===== config.mk =====
export PLATFORM = ihp-sg13g2
export DESIGN_NAME = branch_redirect_fetch_control
export DESIGN_NICKNAME = d
export VERILOG_FILES = /design/src/rtl/mips_fetch_pkg.sv /design/src/rtl/branch_stat_counter.sv /design/src/rtl/branch_redirect_fetch_control.sv
export SDC_FILE = /design/constraint.sdc
export NUM_CORES = 1
export LEC_CHECK = 0
export ABC_AREA = 1
export BUFFER_PORTS_ARGS = -buffer_cell sg13g2_buf_1
export CORE_MARGIN = 20
export CORE_UTILIZATION = 39
export CTS_CLUSTER_DIAMETER = 80
export DETAILED_ROUTE_END_ITERATION = 7
export HOLD_SLACK_MARGIN = 0.1
export PLACE_DENSITY = 0.65
export SLEW_MARGIN = 20
export SYNTH_ARGS = -nofsm -noshare
export SYNTH_HDL_FRONTEND = slang
export SYNTH_HIERARCHICAL = 1
export SYNTH_SLANG_ARGS = --single-unit
export TNS_END_PERCENT = 50

===== constraint.sdc =====
create_clock -name clk -period 3 [get_ports clk]
set_input_delay 0 -clock clk [delete_from_list [all_inputs] [get_ports clk]]
set_output_delay 0 -clock clk [all_outputs]
set_load 0.005 [all_outputs]

===== src/rtl/mips_fetch_pkg.sv =====
// Shared fetch-side types and constants for the MIPS32 IF stage.
package mips_fetch_pkg;

   localparam int PC_W = 32;
   localparam logic [PC_W-1:0] DEFAULT_RESET_PC     = 32'h0000_0000;
   localparam logic [PC_W-1:0] DEFAULT_PC_INCREMENT = 32'd4;

   typedef enum logic {
      FETCH         = 1'b0,
      REDIRECT_WAIT = 1'b1
   } fetch_state_t;

   // Instruction fetches are word aligned; the low byte-offset bits are dropped.
   function automatic logic [PC_W-1:0] word_align(input logic [PC_W-1:0] addr);
      return addr & ~32'h0000_0003;
   endfunction

endpackage


===== src/rtl/branch_stat_counter.sv =====
// Saturating 32-bit event counter with enable and synchronous reset.
module branch_stat_counter (
   input  logic        clk,
   input  logic        reset,
   input  logic        en_i,
   output logic [31:0] count_o
);

   logic [31:0] count_q;

   always_ff @(posedge clk) begin
      if (reset) begin
         count_q <= 32'h0;
      end else if (en_i && (count_q != 32'hFFFF_FFFF)) begin
         count_q <= count_q + 32'd1;
      end
   end

   assign count_o = count_q;

endmodule


===== src/rtl/branch_redirect_fetch_control.sv =====
// PC owner for the IF stage: sequential advance, ID-resolved branch redirect, wrong-path squash.
// Optional branch statistics counters are built when BRANCH_STATS_EN is defined.
module branch_redirect_fetch_control
   import mips_fetch_pkg::*;
#(
   parameter logic [PC_W-1:0] RESET_PC     = DEFAULT_RESET_PC,
   parameter logic [PC_W-1:0] PC_INCREMENT = DEFAULT_PC_INCREMENT
) (
   input  logic            clk,
   input  logic            reset,
   input  logic            check_for_branch,
   input  logic            branch_decision,
   input  logic [PC_W-1:0] branch_target,
   input  logic            hazard_stall,
   input  logic            imem_ready,
   output logic [PC_W-1:0] pc,
   output logic [PC_W-1:0] pc_plus4,
   output logic            if_id_flush,
   output logic            if_id_write,
`ifdef BRANCH_STATS_EN
   output logic [31:0]     branch_count,
   output logic [31:0]     taken_count,
`endif
   output logic            redirect_pending
);

   fetch_state_t    state_q, state_d;
   logic [PC_W-1:0] pc_q, pc_d;
   logic [PC_W-1:0] target_buf_q, target_buf_d;
   logic            resolved;
   logic            take;

   // A stalled branch may see stale operands, so it only resolves once the stall drops.
   assign resolved = (state_q == FETCH) && check_for_branch && !hazard_stall;
   assign take     = resolved && branch_decision;

   assign pc_plus4 = pc_q + PC_INCREMENT;

   always_ff @(posedge clk) begin
      if (reset) begin
         state_q      <= FETCH;
         pc_q         <= RESET_PC;
         target_buf_q <= '0;
      end else begin
         state_q      <= state_d;
         pc_q         <= pc_d;
         target_buf_q <= target_buf_d;
      end
   end

   always_comb begin
      state_d      = state_q;
      pc_d         = pc_q;
      target_buf_d = target_buf_q;
      if_id_flush  = 1'b0;
      unique case (state_q)
         FETCH: begin
            if (take) begin
               if_id_flush = 1'b1;
               if (imem_ready) begin
                  pc_d = word_align(branch_target);
               end else begin
                  target_buf_d = word_align(branch_target);
                  state_d      = REDIRECT_WAIT;
               end
            end else if (imem_ready && !hazard_stall) begin
               pc_d = pc_plus4;
            end
         end
         REDIRECT_WAIT: begin
            if_id_flush = 1'b1;
            if (imem_ready) begin
               pc_d    = target_buf_q;
               state_d = FETCH;
            end
         end
         default: begin
            state_d = FETCH;
         end
      endcase
      if (reset) begin
         if_id_flush = 1'b1;
      end
   end

   assign pc               = pc_q;
   assign if_id_write      = imem_ready && !hazard_stall && !reset;
   assign redirect_pending = (state_q == REDIRECT_WAIT);

`ifdef BRANCH_STATS_EN
   branch_stat_counter u_branch_cnt (
      .clk     (clk),
      .reset   (reset),
      .en_i    (resolved),
      .count_o (branch_count)
   );

   branch_stat_counter u_taken_cnt (
      .clk     (clk),
      .reset   (reset),
      .en_i    (take),
      .count_o (taken_count)
   );
`endif

endmodule

==> results of run 1 <==
sequential cells by signal, indices dropped and copies added, names as in the netlist:
| signal | count |
|---|---|
| pc | 30 |
| redirect_pending | 1 |
| target_buf_q | 30 |
layer usage:
| metal | vias to the layer above | track usage [%] | routed length [um] |
|---|---|---|---|
| Metal4 | 0 | 0.1606 | 460 |
| Metal2 | 1676 | 19.39 | 8226 |
| Metal3 | 80 | 10.98 | 6488 |
| Metal5 | - | 0 | 0 |
| Metal1 | 1983 | - | - |
area by class of cell:
type	instances	share of cell area, %
tie	65	5.395
timing repair buffer	191	20.05
clock inverter	3	0.1868
clock buffer	17	4.482
inverter	85	5.354
multi-input combinational	269	30.36
sequential	61	34.18
worst paths after layout:
path,end,slack [ns],from
max,pc_plus4[27],0.24,pc[2]
min,pc[12],0.18,hazard_stall
max reg2reg,pc[29],0.41,pc[2]
min reg2reg,target_buf_q[15],0.29,target_buf_q[15]
worst max-delay path, stage by stage, from the launching register on:
cell and delay [ns]:
sg13g2_dfrbpq_1 0.24, sg13g2_nand2_2 0.11, sg13g2_nor3_2 0.17, sg13g2_nand4_1 0.15, sg13g2_buf_2 0.12, sg13g2_nor3_2 0.08, sg13g2_nand4_1 0.10, sg13g2_buf_2 0.11
sg13g2_nor3_2 0.13, sg13g2_nand4_1 0.14, sg13g2_buf_4 0.11, sg13g2_nor3_2 0.11, sg13g2_nand4_1 0.26, sg13g2_nor3_2 0.13, sg13g2_buf_2 0.15, sg13g2_buf_1 0.09
sg13g2_xor2_1 0.12, sg13g2_buf_1 0.10
timing repair:
item,in CTS,in global routing
setup buffers,2,5
endpoints found under the hold margin,61,0
endpoints found under the setup margin,5,12
pin swaps,2,3
cloned,0,0
hold buffers,39,0
layout by cell type (no fill, tap or decap):
cell,Yosys,final
sg13g2_and2_1,1,1
sg13g2_xor2_1,3,3
sg13g2_a21oi_2,2,2
sg13g2_a221oi_1,21,21
sg13g2_xnor2_1,13,13
sg13g2_dlygate4sd3_1,0,39
sg13g2_dfrbpq_1,61,61
sg13g2_inv_2,3,3
sg13g2_nand2b_1,2,2
sg13g2_inv_1,82,85
sg13g2_nand2_2,3,3
sg13g2_buf_4,1,2
sg13g2_nand3_1,10,10
sg13g2_buf_8,6,16
sg13g2_tielo,1,4
sg13g2_nor3_1,2,2
sg13g2_nor3_2,5,5
sg13g2_nor2b_1,7,7
sg13g2_buf_1,26,148
sg13g2_nor2_1,9,9
sg13g2_o21ai_1,70,70
sg13g2_buf_2,1,3
sg13g2_tiehi,1,61
sg13g2_nand2_1,20,20
sg13g2_nand4_1,6,6
sg13g2_a21oi_1,94,94
sg13g2_nor4_1,1,1
stage by stage:
stage / utilization [%] / cells / worst slack [ns] / instance area [sq um] / TNS (ns)
after floorplan: - / 515 / 0.5378 / 6951 / 0
after global placement: 47.58 / 625 / 0.2551 / 7635 / 0
after detailed placement: 47.58 / 625 / 0.1103 / 7635 / 0
after CTS: 54.19 / 686 / 0.03164 / 8696 / 0
after global routing: 54.49 / 691 / -0.02997 / 8744 / -0.04373
final: 54.49 / 691 / 0.2426 / 8744 / 0
cells by family (layout without fill, tap and decap cells):
family	after synthesis	after routing	share of synthesized area, %
AOI/OAI and AO/OA	187	187	28.05
buffers and inverters	120	296	12.88
and+or+nand+nor	66	66	9.248
xor gates and xnor gates	16	16	3.576
DFF	61	61	46.02
other	2	65	0.2235
power breakdown:
group	switching, mW	total, mW	internal, mW
clock network	0.239	0.644	0.404
registers	0.0212	1.17	1.15
logic	0.119	0.214	0.0950
total	0.379	2.03	1.65
==> impl_metrics.sql, run 1 <==
INSERT INTO impl_metrics (metric_group, metric, value, unit) VALUES
('die', 'rows', '33', ''),
('clock_tree', 'cts.root.buffer_cell', 'sg13g2_buf_4', ''),
('pwr', 'p_total', '2.030', 'mW'),
('place', 'detailedPlacementHpwl', '11840', 'um'),
('logic_synthesis', 'netlist-cell-type-count', '27', ''),
('outcome', 'outcome', 'finished, violations left', ''),
('global_route', 'overall_global_routing_resource_usage', '7.371', '%'),
('final_layout', 'area_growth', '34.65', '%'),
('clock_tree', 'cts.sinks', '61', ''),
('die', 'num_tap_cells', '0', ''),
('clock_tree', 'tritoncts.num_buffers', '17', ''),
('setup_path', 'cp.required', '3.00', 'ns'),
('logic_synthesis', 'synth.ff_latch_count', '61', ''),
('setup_path', 'crit_path_start_kind', 'flop', ''),
('logic_synthesis', 'synthDominantAreaCellType', 'sg13g2_dfrbpq_1', ''),
('drt', 'dr_total_vias', '3739', ''),
('place', 'io_buffers', '98', ''),
('logic_synthesis', 'synth_warnings', '3', ''),
('logic_synthesis', 'synth.top_cell.area_share', '46.02', '%'),
('logic_synthesis', 'ys_dominant_reg_cell', 'sg13g2_dfrbpq_1', ''),
('final_layout', 'finalNetCount', '728', ''),
('clock_tree', 'clkLatencyLatePin', '0.34', 'ns'),
('drt', 'drc_errors', '0', ''),
('final_layout', 'layout.filler_cells', '980', ''),
('die', 'start_util', '40.47', '%'),
('drt', 'post_drt_via_cell_ratio', '5.411', ''),
('setup_path', 'cp.arrival', '2.76', 'ns'),
('die', 'dieHeight', '169.0', 'um'),
('logic_synthesis', 'ys_seq_area_share', '46.02', '%'),
('timing', 'count_of_final_hold_check_violations', '0', ''),
('outcome', 'violations_in_the_final_reports', 'max-fanout violations', ''),
('clock_tree', 'tritoncts', 'built', ''),
('logic_synthesis', 'post_synth.cell_area_avg', '14.37', 'sq um'),
('die', 'floorplan.io_pins', '105', ''),
('timing', 'finalSetupViolCount', '0', ''),
('final_layout', 'antennaDiodeCount', '0', ''),
('timing', 'finalHoldWorstSlack', '0.1755', 'ns'),
('logic_synthesis', 'synth.cell_area', '6494', 'sq um'),
('setup_path', 'category_of_the_worst_setup_path_capture_point', 'output pin', ''),
('final_layout', 'proportion_of_layout_cells_with_a_drive_suffix_above_1', '4.920', '%'),
('logic_synthesis', 'synth_most_common_cell', 'sg13g2_a21oi_1', ''),
('global_route', 'grt_pass1_vias', '3759', ''),
('die', 'coreArea', '16050', 'sq um'),
('clock_tree', 'cts_repair_resize_count', '0', ''),
('timing', 'finalWorstPathRequiredPeriod', '2.757', 'ns'),
('drt', 'post_drt_wl_per_cell', '21.96', 'um'),
('drt', 'detailedRoute.firstIterationViolations', '129', ''),
('timing', 'number_of_max_fanout_violations_in_the_final_report', '1', ''),
('timing', 'number_of_pins_exceeding_their_max_slew_limit_in_the_final_report', '0', ''),
('clock_tree', 'clk_transition_reported_paths', '0.03', 'ns'),
('job', 'cap_viol_max_count', '0', ''),
('die', 'dieWidth', '169.0', 'um'),
('timing', 'max_freq', '362.7', 'MHz'),
('clock_tree', 'cts.htree.levels', '4', ''),
('place', 'final_replace_weighted_congestion', '0.5096', ''),
('global_route', 'grt_pass1_wl', '23870', 'um'),
('drt', 'firstDrtPassIters', '4', ''),
('timing', 'max_slew.worst_pin.slew', '0.3857', 'ns'),
('final_layout', 'multi_input_comb_area', '2654', 'sq um'),
('logic_synthesis', 'postSynthCellCount', '452', ''),
('pwr', 'power.density_cell_area', '232.1', 'nW/um^2'),
('global_route', 'globalRouteOverflowTotal', '0', ''),
('pwr', 'ir_worst_vdd', '2119', 'uV'),
('logic_synthesis', 'synth.area.top_cells', 'sg13g2_dfrbpq_1 46%, sg13g2_a21oi_1 13%, sg13g2_o21ai_1 9.8%', ''),
('pwr', 'leakage_dissipation', '488.3', 'nW'),
('clock_tree', 'clockBufferDepth', '2', ''),
('timing', 'slew-limit-headroom', '84.62', '%'),
('setup_path', 'ff2ff_path_depth', '20', ''),
('timing', 'layout_worst_path_cycle_share', '91.91', '%'),
('drt', 'drt-total-wl', '15170', 'um'),
('setup_path', 'cp_max_fo', '7', ''),
('final_layout', 'area.sequential', '2988', 'sq um'),
('worst_hold_path', 'hp-class', 'primary input to flop', ''),
('logic_synthesis', 'synth_common_cells', '94 x sg13g2_a21oi_1, 82 x sg13g2_inv_1, 70 x sg13g2_o21ai_1, 61 x sg13g2_dfrbpq_1, 26 x sg13g2_buf_1', ''),
('drt', 'route.antenna.remaining_nets', '0', ''),
('global_route', 'grt_start_max_net_pins', '17', ''),
('setup_path', 'crit_type', 'flop to output pin', ''),
('die', 'die_area', '28570', 'sq um'),
('global_route', 'initial_antenna_violation_count', '0', ''),
('timing', 'setup_skew_after_layout', '0.004568', 'ns'),
('worst_hold_path', 'worstHoldPathCells', '6', '');
Power figures use the tool's default switching activity.
==> run 2, diff against run 1 <==
--- a/config.mk
+++ b/config.mk
@@ -8,11 +8,11 @@
 export ABC_AREA = 1
 export BUFFER_PORTS_ARGS = -buffer_cell sg13g2_buf_1
 export CORE_MARGIN = 20
-export CORE_UTILIZATION = 39
+export CORE_UTILIZATION = 54
 export CTS_CLUSTER_DIAMETER = 80
 export DETAILED_ROUTE_END_ITERATION = 7
 export HOLD_SLACK_MARGIN = 0.1
-export PLACE_DENSITY = 0.65
+export PLACE_DENSITY = 0.85
 export SLEW_MARGIN = 20
 export SYNTH_ARGS = -nofsm -noshare
 export SYNTH_HDL_FRONTEND = slang
==> impl_metrics.sql, run 2 (synthesized netlist as in run 1, its figures left out) <==
INSERT INTO impl_metrics (metric_group, metric, value, unit) VALUES
('clock_tree', 'clockBufferDepth', '2', ''),
('setup_path', 'critPathTopFamily', 'simple AND/OR/NAND/NOR gates', ''),
('drt', 'drt-total-wl', '15550', 'um'),
('final_layout', 'layout.cells.most_common_list', '149 x sg13g2_buf_1, 94 x sg13g2_a21oi_1, 85 x sg13g2_inv_1', ''),
('drt', 'firstDrtPassIters', '5', ''),
('timing', 'finalSetupViolCount', '0', ''),
('drt', 'dr_total_vias', '3893', ''),
('timing', 'fin_setup_tns', '0', 'ns'),
('pwr', 'leakage_dissipation', '237.3', 'nW'),
('setup_path', 'critical_path.startpoint', 'pc[2]', ''),
('timing', 'final.setup.worst_slack', '0.2657', 'ns'),
('pwr', 'power.density_cell_area', '233.2', 'nW/um^2'),
('global_route', 'overall_global_routing_resource_usage', '9.676', '%'),
('job', 'cap_viol_max_count', '0', ''),
('drt', 'post_drt_via_cell_ratio', '5.667', ''),
('final_layout', 'area_growth', '33.64', '%'),
('final_layout', 'layout_commonest_cell', 'sg13g2_buf_1', ''),
('timing', 'max_freq', '365.7', 'MHz'),
('timing', 'number_of_max_fanout_violations_in_the_final_report', '1', ''),
('timing', 'setup_skew_after_layout', '0.002348', 'ns'),
('place', 'final_replace_weighted_congestion', '0.5305', ''),
('global_route', 'grt_pass1_vias', '3696', ''),
('timing', 'slew-limit-headroom', '85.06', '%'),
('timing', 'number_of_pins_exceeding_their_max_slew_limit_in_the_final_report', '0', ''),
('clock_tree', 'tritoncts.num_buffers', '17', ''),
('die', 'floorplan.io_pins', '105', ''),
('clock_tree', 'cts.root.buffer_cell', 'sg13g2_buf_4', ''),
('timing', 'max_slew.worst_pin.slew', '0.3747', 'ns'),
('global_route', 'globalRouteOverflowTotal', '0', ''),
('drt', 'post_drt_wl_per_cell', '22.63', 'um'),
('die', 'rows', '28', ''),
('global_route', 'grt_start_max_net_pins', '17', ''),
('clock_tree', 'tritoncts', 'built', ''),
('global_route', 'initial_antenna_violation_count', '0', ''),
('final_layout', 'antennaDiodeCount', '0', ''),
('place', 'io_buffers', '98', ''),
('setup_path', 'crit_type', 'flop to output pin', ''),
('setup_path', 'crit_path_start_kind', 'flop', ''),
('setup_path', 'worstPathBufferInverterCount', '6', ''),
('setup_path', 'timing.rr.start', 'pc[2]', ''),
('die', 'dieWidth', '149.7', 'um'),
('worst_hold_path', 'hp-class', 'primary input to flop', ''),
('global_route', 'grt_pass1_wl', '24320', 'um'),
('final_layout', 'layout.filler_cells', '521', ''),
('clock_tree', 'cts.htree.levels', '4', ''),
('timing', 'finalHoldWorstSlack', '0.1529', 'ns'),
('die', 'dieHeight', '149.7', 'um'),
('clock_tree', 'cts.sinks', '61', ''),
('outcome', 'outcome', 'finished, violations left', ''),
('clock_tree', 'clk_transition_reported_paths', '0.03', 'ns'),
('setup_path', 'cp.arrival', '2.73', 'ns'),
('final_layout', 'proportion_of_layout_cells_with_a_drive_suffix_above_1', '4.949', '%'),
('die', 'die_area', '22400', 'sq um'),
('pwr', 'ir_worst_vdd', '3903', 'uV'),
('clock_tree', 'clkLatencyLatePin', '0.33', 'ns'),
('drt', 'drc_errors', '0', ''),
('timing', 'finalWorstPathRequiredPeriod', '2.734', 'ns'),
('die', 'start_util', '56.06', '%'),
('place', 'detailedPlace.worstSlack', '0.1870', 'ns'),
('final_layout', 'finalNetCount', '724', ''),
('drt', 'detailedRoute.firstIterationViolations', '314', ''),
('setup_path', 'worstPathCellList', 'nand2_2 -> nor3_2 -> nand4_1 -> buf_2 -> nor3_2 -> nand4_1 -> buf_2 -> nor3_2 -> nand4_1 -> buf_2 -> nor3_2 -> nand4_1 -> nor3_2 -> buf_8 -> nand3_1 -> nand2_1 -> nand2_1 -> inv_1 -> buf_1', ''),
('setup_path', 'cp_common_cell', 'sg13g2_nor3_2', ''),
('setup_path', 'cpPeakStageDelay', '0.24', 'ns'),
('timing', 'count_of_final_hold_check_violations', '0', ''),
('worst_hold_path', 'hold_path.startpoint', 'hazard_stall', ''),
('die', 'coreArea', '11580', 'sq um'),
('outcome', 'violations_in_the_final_reports', 'max-fanout violations', ''),
('setup_path', 'category_of_the_worst_setup_path_capture_point', 'output pin', ''),
('setup_path', 'crit_slowest_cell', 'sg13g2_dfrbpq_1', ''),
('drt', 'route.antenna.remaining_nets', '0', ''),
('timing', 'layout_worst_path_cycle_share', '91.14', '%'),
('setup_path', 'cp_max_fo', '8', ''),
('place', 'detailedPlacementHpwl', '11930', 'um'),
('setup_path', 'cp.required', '3.00', 'ns'),
('die', 'num_tap_cells', '0', '');
[run 2: changes by cell type in the layout (fill, tap and decap cells not counted), sizes merged]
| cell | change |
|---|---|
| dlygate4sd3 | -5 |
| buf | +1 |
[run 2: timing repair]
item	in CTS	in global routing
setup buffers	1	10
resized for setup	0	0
hold buffers	34	0
hold endpoints to repair	61	0
endpoints found under the setup margin	3	15
pin swaps	1	4
[run 2: worst paths after layout]
check / slack [ns] / cells after the start / to
setup / recovery: 0.27 / 19 / pc_plus4[29]
hold / removal: 0.15 / 5 / pc[4]
setup reg to reg: 0.37 / 19 / pc[31]
hold reg to reg: 0.29 / 2 / target_buf_q[23]
[run 2: cell type report]
cell class | instances | area (sq um) | share of cell area (%)
clock buffer | 17 | 391.9 | 4.516
sequential | 61 | 2988 | 34.43
timing repair buffer | 187 | 1687 | 19.44
clock inverter | 3 | 16.33 | 0.1882
tie | 65 | 471.7 | 5.436
multi-input combinational | 269 | 2654 | 30.59
inverter | 85 | 468.1 | 5.394
[run 2: where the power goes]
part	switching [mW]	total [mW]	internal (mW)
sequential	0.0216	1.17	1.15
combinational	0.124	0.215	0.0905
clock	0.233	0.636	0.404
total	0.378	2.02	1.64
[run 2: metal layers]
layer / GRT usage, % / up-vias / wire [um]
Metal1: - / 1971 / -
Metal2: 27.47 / 1773 / 8681
Metal3: 12.76 / 149 / 5998
Metal4: 0.3556 / 0 / 869
Metal5: 0 / - / 0
[run 2: per-stage QoR]
step | power [mW] | area (sq um) | util (%) | std cells
after floorplan | 1.292 | 6951 | - | 515
after global placement | 1.355 | 7613 | 65.73 | 622
after detailed placement | 1.364 | 7613 | 65.73 | 622
after CTS | 2.028 | 8600 | 74.25 | 677
after global routing | 2.097 | 8678 | 74.92 | 687
final | 2.024 | 8678 | 74.92 | 687
[run 2: worst reg2reg max path, stage by stage, from the launching register on]
cell and delay [ns]:
sg13g2_dfrbpq_1 0.24, sg13g2_nand2_2 0.12, sg13g2_nor3_2 0.17, sg13g2_nand4_1 0.14, sg13g2_buf_2 0.12, sg13g2_nor3_2 0.08
sg13g2_nand4_1 0.11, sg13g2_buf_2 0.12, sg13g2_nor3_2 0.15, sg13g2_nand4_1 0.14, sg13g2_buf_2 0.11, sg13g2_nor3_2 0.13
sg13g2_nand4_1 0.22, sg13g2_nor3_2 0.15, sg13g2_buf_8 0.12, sg13g2_nand3_1 0.08, sg13g2_nand2_1 0.08, sg13g2_nand3_1 0.11
sg13g2_nand2_1 0.07, sg13g2_a21oi_1 0.06
==> run 3, diff against run 2 <==
--- a/config.mk
+++ b/config.mk
@@ -8,14 +8,14 @@
 export ABC_AREA = 1
 export BUFFER_PORTS_ARGS = -buffer_cell sg13g2_buf_1
 export CORE_MARGIN = 20
-export CORE_UTILIZATION = 54
+export CORE_UTILIZATION = 49
 export CTS_CLUSTER_DIAMETER = 80
 export DETAILED_ROUTE_END_ITERATION = 7
+export GPL_TIMING_DRIVEN = 0
 export HOLD_SLACK_MARGIN = 0.1
-export PLACE_DENSITY = 0.85
+export PLACE_DENSITY = 0.81
 export SLEW_MARGIN = 20
 export SYNTH_ARGS = -nofsm -noshare
 export SYNTH_HDL_FRONTEND = slang
-export SYNTH_HIERARCHICAL = 1
 export SYNTH_SLANG_ARGS = --single-unit
 export TNS_END_PERCENT = 50
==> constraint.sdc (replaced) <==
create_clock -name clk -period 2.5 [get_ports clk]
set_input_delay 0 -clock clk [delete_from_list [all_inputs] [get_ports clk]]
set_output_delay 0 -clock clk [all_outputs]
set_load 0.005 [all_outputs]
==> impl_metrics.sql, run 3 <==
INSERT INTO impl_metrics (metric_group, metric, value, unit) VALUES
('pwr', 'power.density_cell_area', '272.0', 'nW/um^2'),
('setup_path', 'critical_path.startpoint', 'pc[3]', ''),
('logic_synthesis', 'synthDominantAreaCellType', 'sg13g2_dfrbpq_1', ''),
('die', 'floorplan.io_pins', '105', ''),
('die', 'start_util', '51.64', '%'),
('setup_path', 'cp.arrival', '2.38', 'ns'),
('global_route', 'initial_antenna_violation_count', '0', ''),
('global_route', 'overall_global_routing_resource_usage', '10.41', '%'),
('clock_tree', 'cts.htree.levels', '4', ''),
('final_layout', 'area.sequential', '2994', 'sq um'),
('global_route', 'grt_pass1_wl', '27760', 'um'),
('setup_path', 'timing.rr.start', 'pc[3]', ''),
('timing', 'final.setup.worst_slack', '0.1235', 'ns'),
('setup_path', 'crit_type', 'flop to output pin', ''),
('logic_synthesis', 'synth.area.top_cells', 'sg13g2_dfrbpq_1 46%, sg13g2_a21oi_1 13%, sg13g2_o21ai_1 9.8%', ''),
('clock_tree', 'cts.sinks', '61', ''),
('drt', 'drt-total-wl', '18280', 'um'),
('timing', 'rsz0062_at_grt', 'true', ''),
('timing', 'count_of_final_hold_check_violations', '0', ''),
('place', 'place_area', '7865', 'sq um'),
('drt', 'detail_route.wirelength.metal2', '9245', 'um'),
('drt', 'drc_errors', '0', ''),
('final_layout', 'post-route-cell-area', '9081', 'sq um'),
('logic_synthesis', 'post_synth.cell_area_avg', '14.37', 'sq um'),
('die', 'die_area', '24060', 'sq um'),
('drt', 'detailedRoute.firstIterationViolations', '287', ''),
('worst_hold_path', 'hp-class', 'primary input to flop', ''),
('logic_synthesis', 'netlist-cell-type-count', '27', ''),
('logic_synthesis', 'postSynthCellCount', '452', ''),
('outcome', 'violations_in_the_final_reports', 'max-fanout violations', ''),
('timing', 'max_slew.worst_pin.slew', '0.3486', 'ns'),
('logic_synthesis', 'synth.ff_latch_count', '61', ''),
('worst_hold_path', 'hold_path.startpoint', 'branch_decision', ''),
('drt', 'route.antenna.remaining_nets', '0', ''),
('place', 'io_buffers', '98', ''),
('outcome', 'outcome', 'finished, violations left', ''),
('die', 'dieHeight', '155.1', 'um'),
('timing', 'layout_worst_path_cycle_share', '95.06', '%'),
('timing', 'finalWorstPathRequiredPeriod', '2.377', 'ns'),
('drt', 'dr_total_vias', '4197', ''),
('timing', 'max_freq', '420.8', 'MHz'),
('logic_synthesis', 'synth.cell_area', '6494', 'sq um'),
('final_layout', 'post-route-util', '72.21', '%'),
('timing', 'finalSetupViolCount', '0', ''),
('final_layout', 'finalNonFillerCells', '719', ''),
('global_route', 'globalRouteOverflowTotal', '0', ''),
('clock_tree', 'tritoncts.num_buffers', '17', ''),
('job', 'cap_viol_max_count', '0', ''),
('timing', 'number_of_max_fanout_violations_in_the_final_report', '1', ''),
('drt', 'routed-wl-metal3', '7713', 'um'),
('setup_path', 'category_of_the_worst_setup_path_capture_point', 'output pin', ''),
('pwr', 'p_total', '2.470', 'mW'),
('final_layout', 'layout.cells.most_common_list', '168 x sg13g2_buf_1, 94 x sg13g2_a21oi_1, 84 x sg13g2_inv_1', ''),
('clock_tree', 'cts.root.buffer_cell', 'sg13g2_buf_4', ''),
('drt', 'wl_metal4', '1314', 'um'),
('final_layout', 'proportion_of_layout_cells_with_a_drive_suffix_above_1', '6.815', '%'),
('die', 'dieWidth', '155.1', 'um'),
('timing', 'setup_skew_after_layout', '0.002762', 'ns'),
('timing', 'finalHoldWorstSlack', '0.1599', 'ns'),
('place', 'detailedPlace.worstSlack', '-0.7912', 'ns'),
('clock_tree', 'clkLatencyLatePin', '0.34', 'ns'),
('setup_path', 'crit_path_start_kind', 'flop', ''),
('clock_tree', 'clk_transition_reported_paths', '0.03', 'ns'),
('die', 'rows', '29', ''),
('setup_path', 'cp.required', '2.50', 'ns'),
('setup_path', 'ff2ff_setup_slack', '0.25', 'ns'),
('drt', 'post_drt_via_cell_ratio', '5.837', ''),
('final_layout', 'finalNetCount', '756', ''),
('logic_synthesis', 'ys_seq_area_share', '46.02', '%'),
('pwr', 'ir_worst_vdd', '7680', 'uV'),
('logic_synthesis', 'synth.top_cell.area_share', '46.02', '%'),
('final_layout', 'area_growth', '39.84', '%'),
('place', 'detailedPlacementHpwl', '13870', 'um'),
('timing', 'slew-limit-headroom', '86.10', '%'),
('clock_tree', 'tritoncts', 'built', ''),
('drt', 'firstDrtPassIters', '4', ''),
('die', 'num_tap_cells', '0', ''),
('logic_synthesis', 'synth_warnings', '1', ''),
('logic_synthesis', 'ys_dominant_reg_cell', 'sg13g2_dfrbpq_1', ''),
('final_layout', 'layout.filler_cells', '599', ''),
('final_layout', 'multi_input_comb_area', '2669', 'sq um'),
('place', 'final_replace_weighted_congestion', '0.5332', ''),
('pwr', 'leakage_dissipation', '276.7', 'nW'),
('logic_synthesis', 'synth_most_common_cell', 'sg13g2_a21oi_1', ''),
('setup_path', 'cp_max_fo', '8', ''),
('logic_synthesis', 'synth_common_cells', '94 x sg13g2_a21oi_1, 82 x sg13g2_inv_1, 70 x sg13g2_o21ai_1, 61 x sg13g2_dfrbpq_1, 26 x sg13g2_buf_1', ''),
('timing', 'fin_setup_tns', '0', 'ns'),
('place', 'post-place-cells', '641', ''),
('clock_tree', 'clockBufferDepth', '2', ''),
('final_layout', 'antennaDiodeCount', '0', ''),
('timing', 'number_of_pins_exceeding_their_max_slew_limit_in_the_final_report', '0', ''),
('die', 'coreArea', '12580', 'sq um'),
('drt', 'post_drt_wl_per_cell', '25.42', 'um'),
('global_route', 'grt_start_max_net_pins', '17', ''),
('final_layout', 'layout_commonest_cell', 'sg13g2_buf_1', ''),
('global_route', 'grt_pass1_vias', '4111', '');
## run 3: logic make-up (layout without fill, tap and decap cells)
| kind of cell | after synthesis | after routing | share of synthesized area [%] |
|---|---|---|---|
| AND/OR/NAND/NOR | 66 | 66 | 9.248 |
| XOR/XNOR | 16 | 16 | 3.576 |
| buffers and inverters | 120 | 324 | 12.88 |
| other | 2 | 65 | 0.2235 |
| flip-flops | 61 | 61 | 46.02 |
| AO/OA/AOI/OAI | 187 | 187 | 28.05 |
## run 3: path summary, 6_finish.rpt
check / end / depth (start not counted)
setup / recovery: pc_plus4[30] / 17
hold / removal: pc[29] / 8
setup reg to reg: pc[28] / 18
hold reg to reg: target_buf_q[30] / 2
## run 3: layout make-up
cell class                      count  area share [%]
Timing Repair Buffer              184           18.72
Buffer                             35           4.056
Clock inverter                      3          0.1798
Sequential cell                    61           32.97
Multi-Input combinational cell    269           29.39
Inverter                           85           5.175
Tie cell                           65           5.195
Clock buffer                       17           4.316
## run 3: worst max-delay path: stages, from the launching register on
cell	delay (ns)
sg13g2_dfrbpq_2	0.20
sg13g2_nand2_2	0.07
sg13g2_nor3_2	0.09
sg13g2_nand4_1	0.11
sg13g2_buf_4	0.12
sg13g2_nor3_2	0.10
sg13g2_nand4_1	0.16
sg13g2_nor3_2	0.11
sg13g2_nand4_1	0.11
sg13g2_buf_2	0.12
sg13g2_nor3_2	0.10
sg13g2_nand4_1	0.18
sg13g2_nor3_2	0.13
sg13g2_buf_8	0.12
sg13g2_nand3_1	0.12
sg13g2_nand2_1	0.07
sg13g2_nand2_1	0.05
sg13g2_buf_1	0.08
## run 3: metal layers
metal / up-vias / part of all wire (%) / track usage (%)
Metal5: - / 0.022 / 0
Metal4: 2 / 7.2 / 0.7514
Metal3: 232 / 42 / 15.69
Metal2: 1921 / 51 / 26.67
Metal1: 2042 / - / -
## run 3: power breakdown
group          internal [mW]  switching [mW]
clock                  0.486           0.289
combinational          0.124           0.164
sequential              1.38          0.0254
total                   1.99           0.478
## run 3: what timing repair did
item / in CTS / in global routing
endpoints found under the setup margin: 26 / 19
hold buffers: 37 / 0
pin swaps: 10 / 11
gates resized for setup: 2 / 6
cloned: 0 / 0
setup buffers: 13 / 8
hold endpoints to repair: 61 / 0
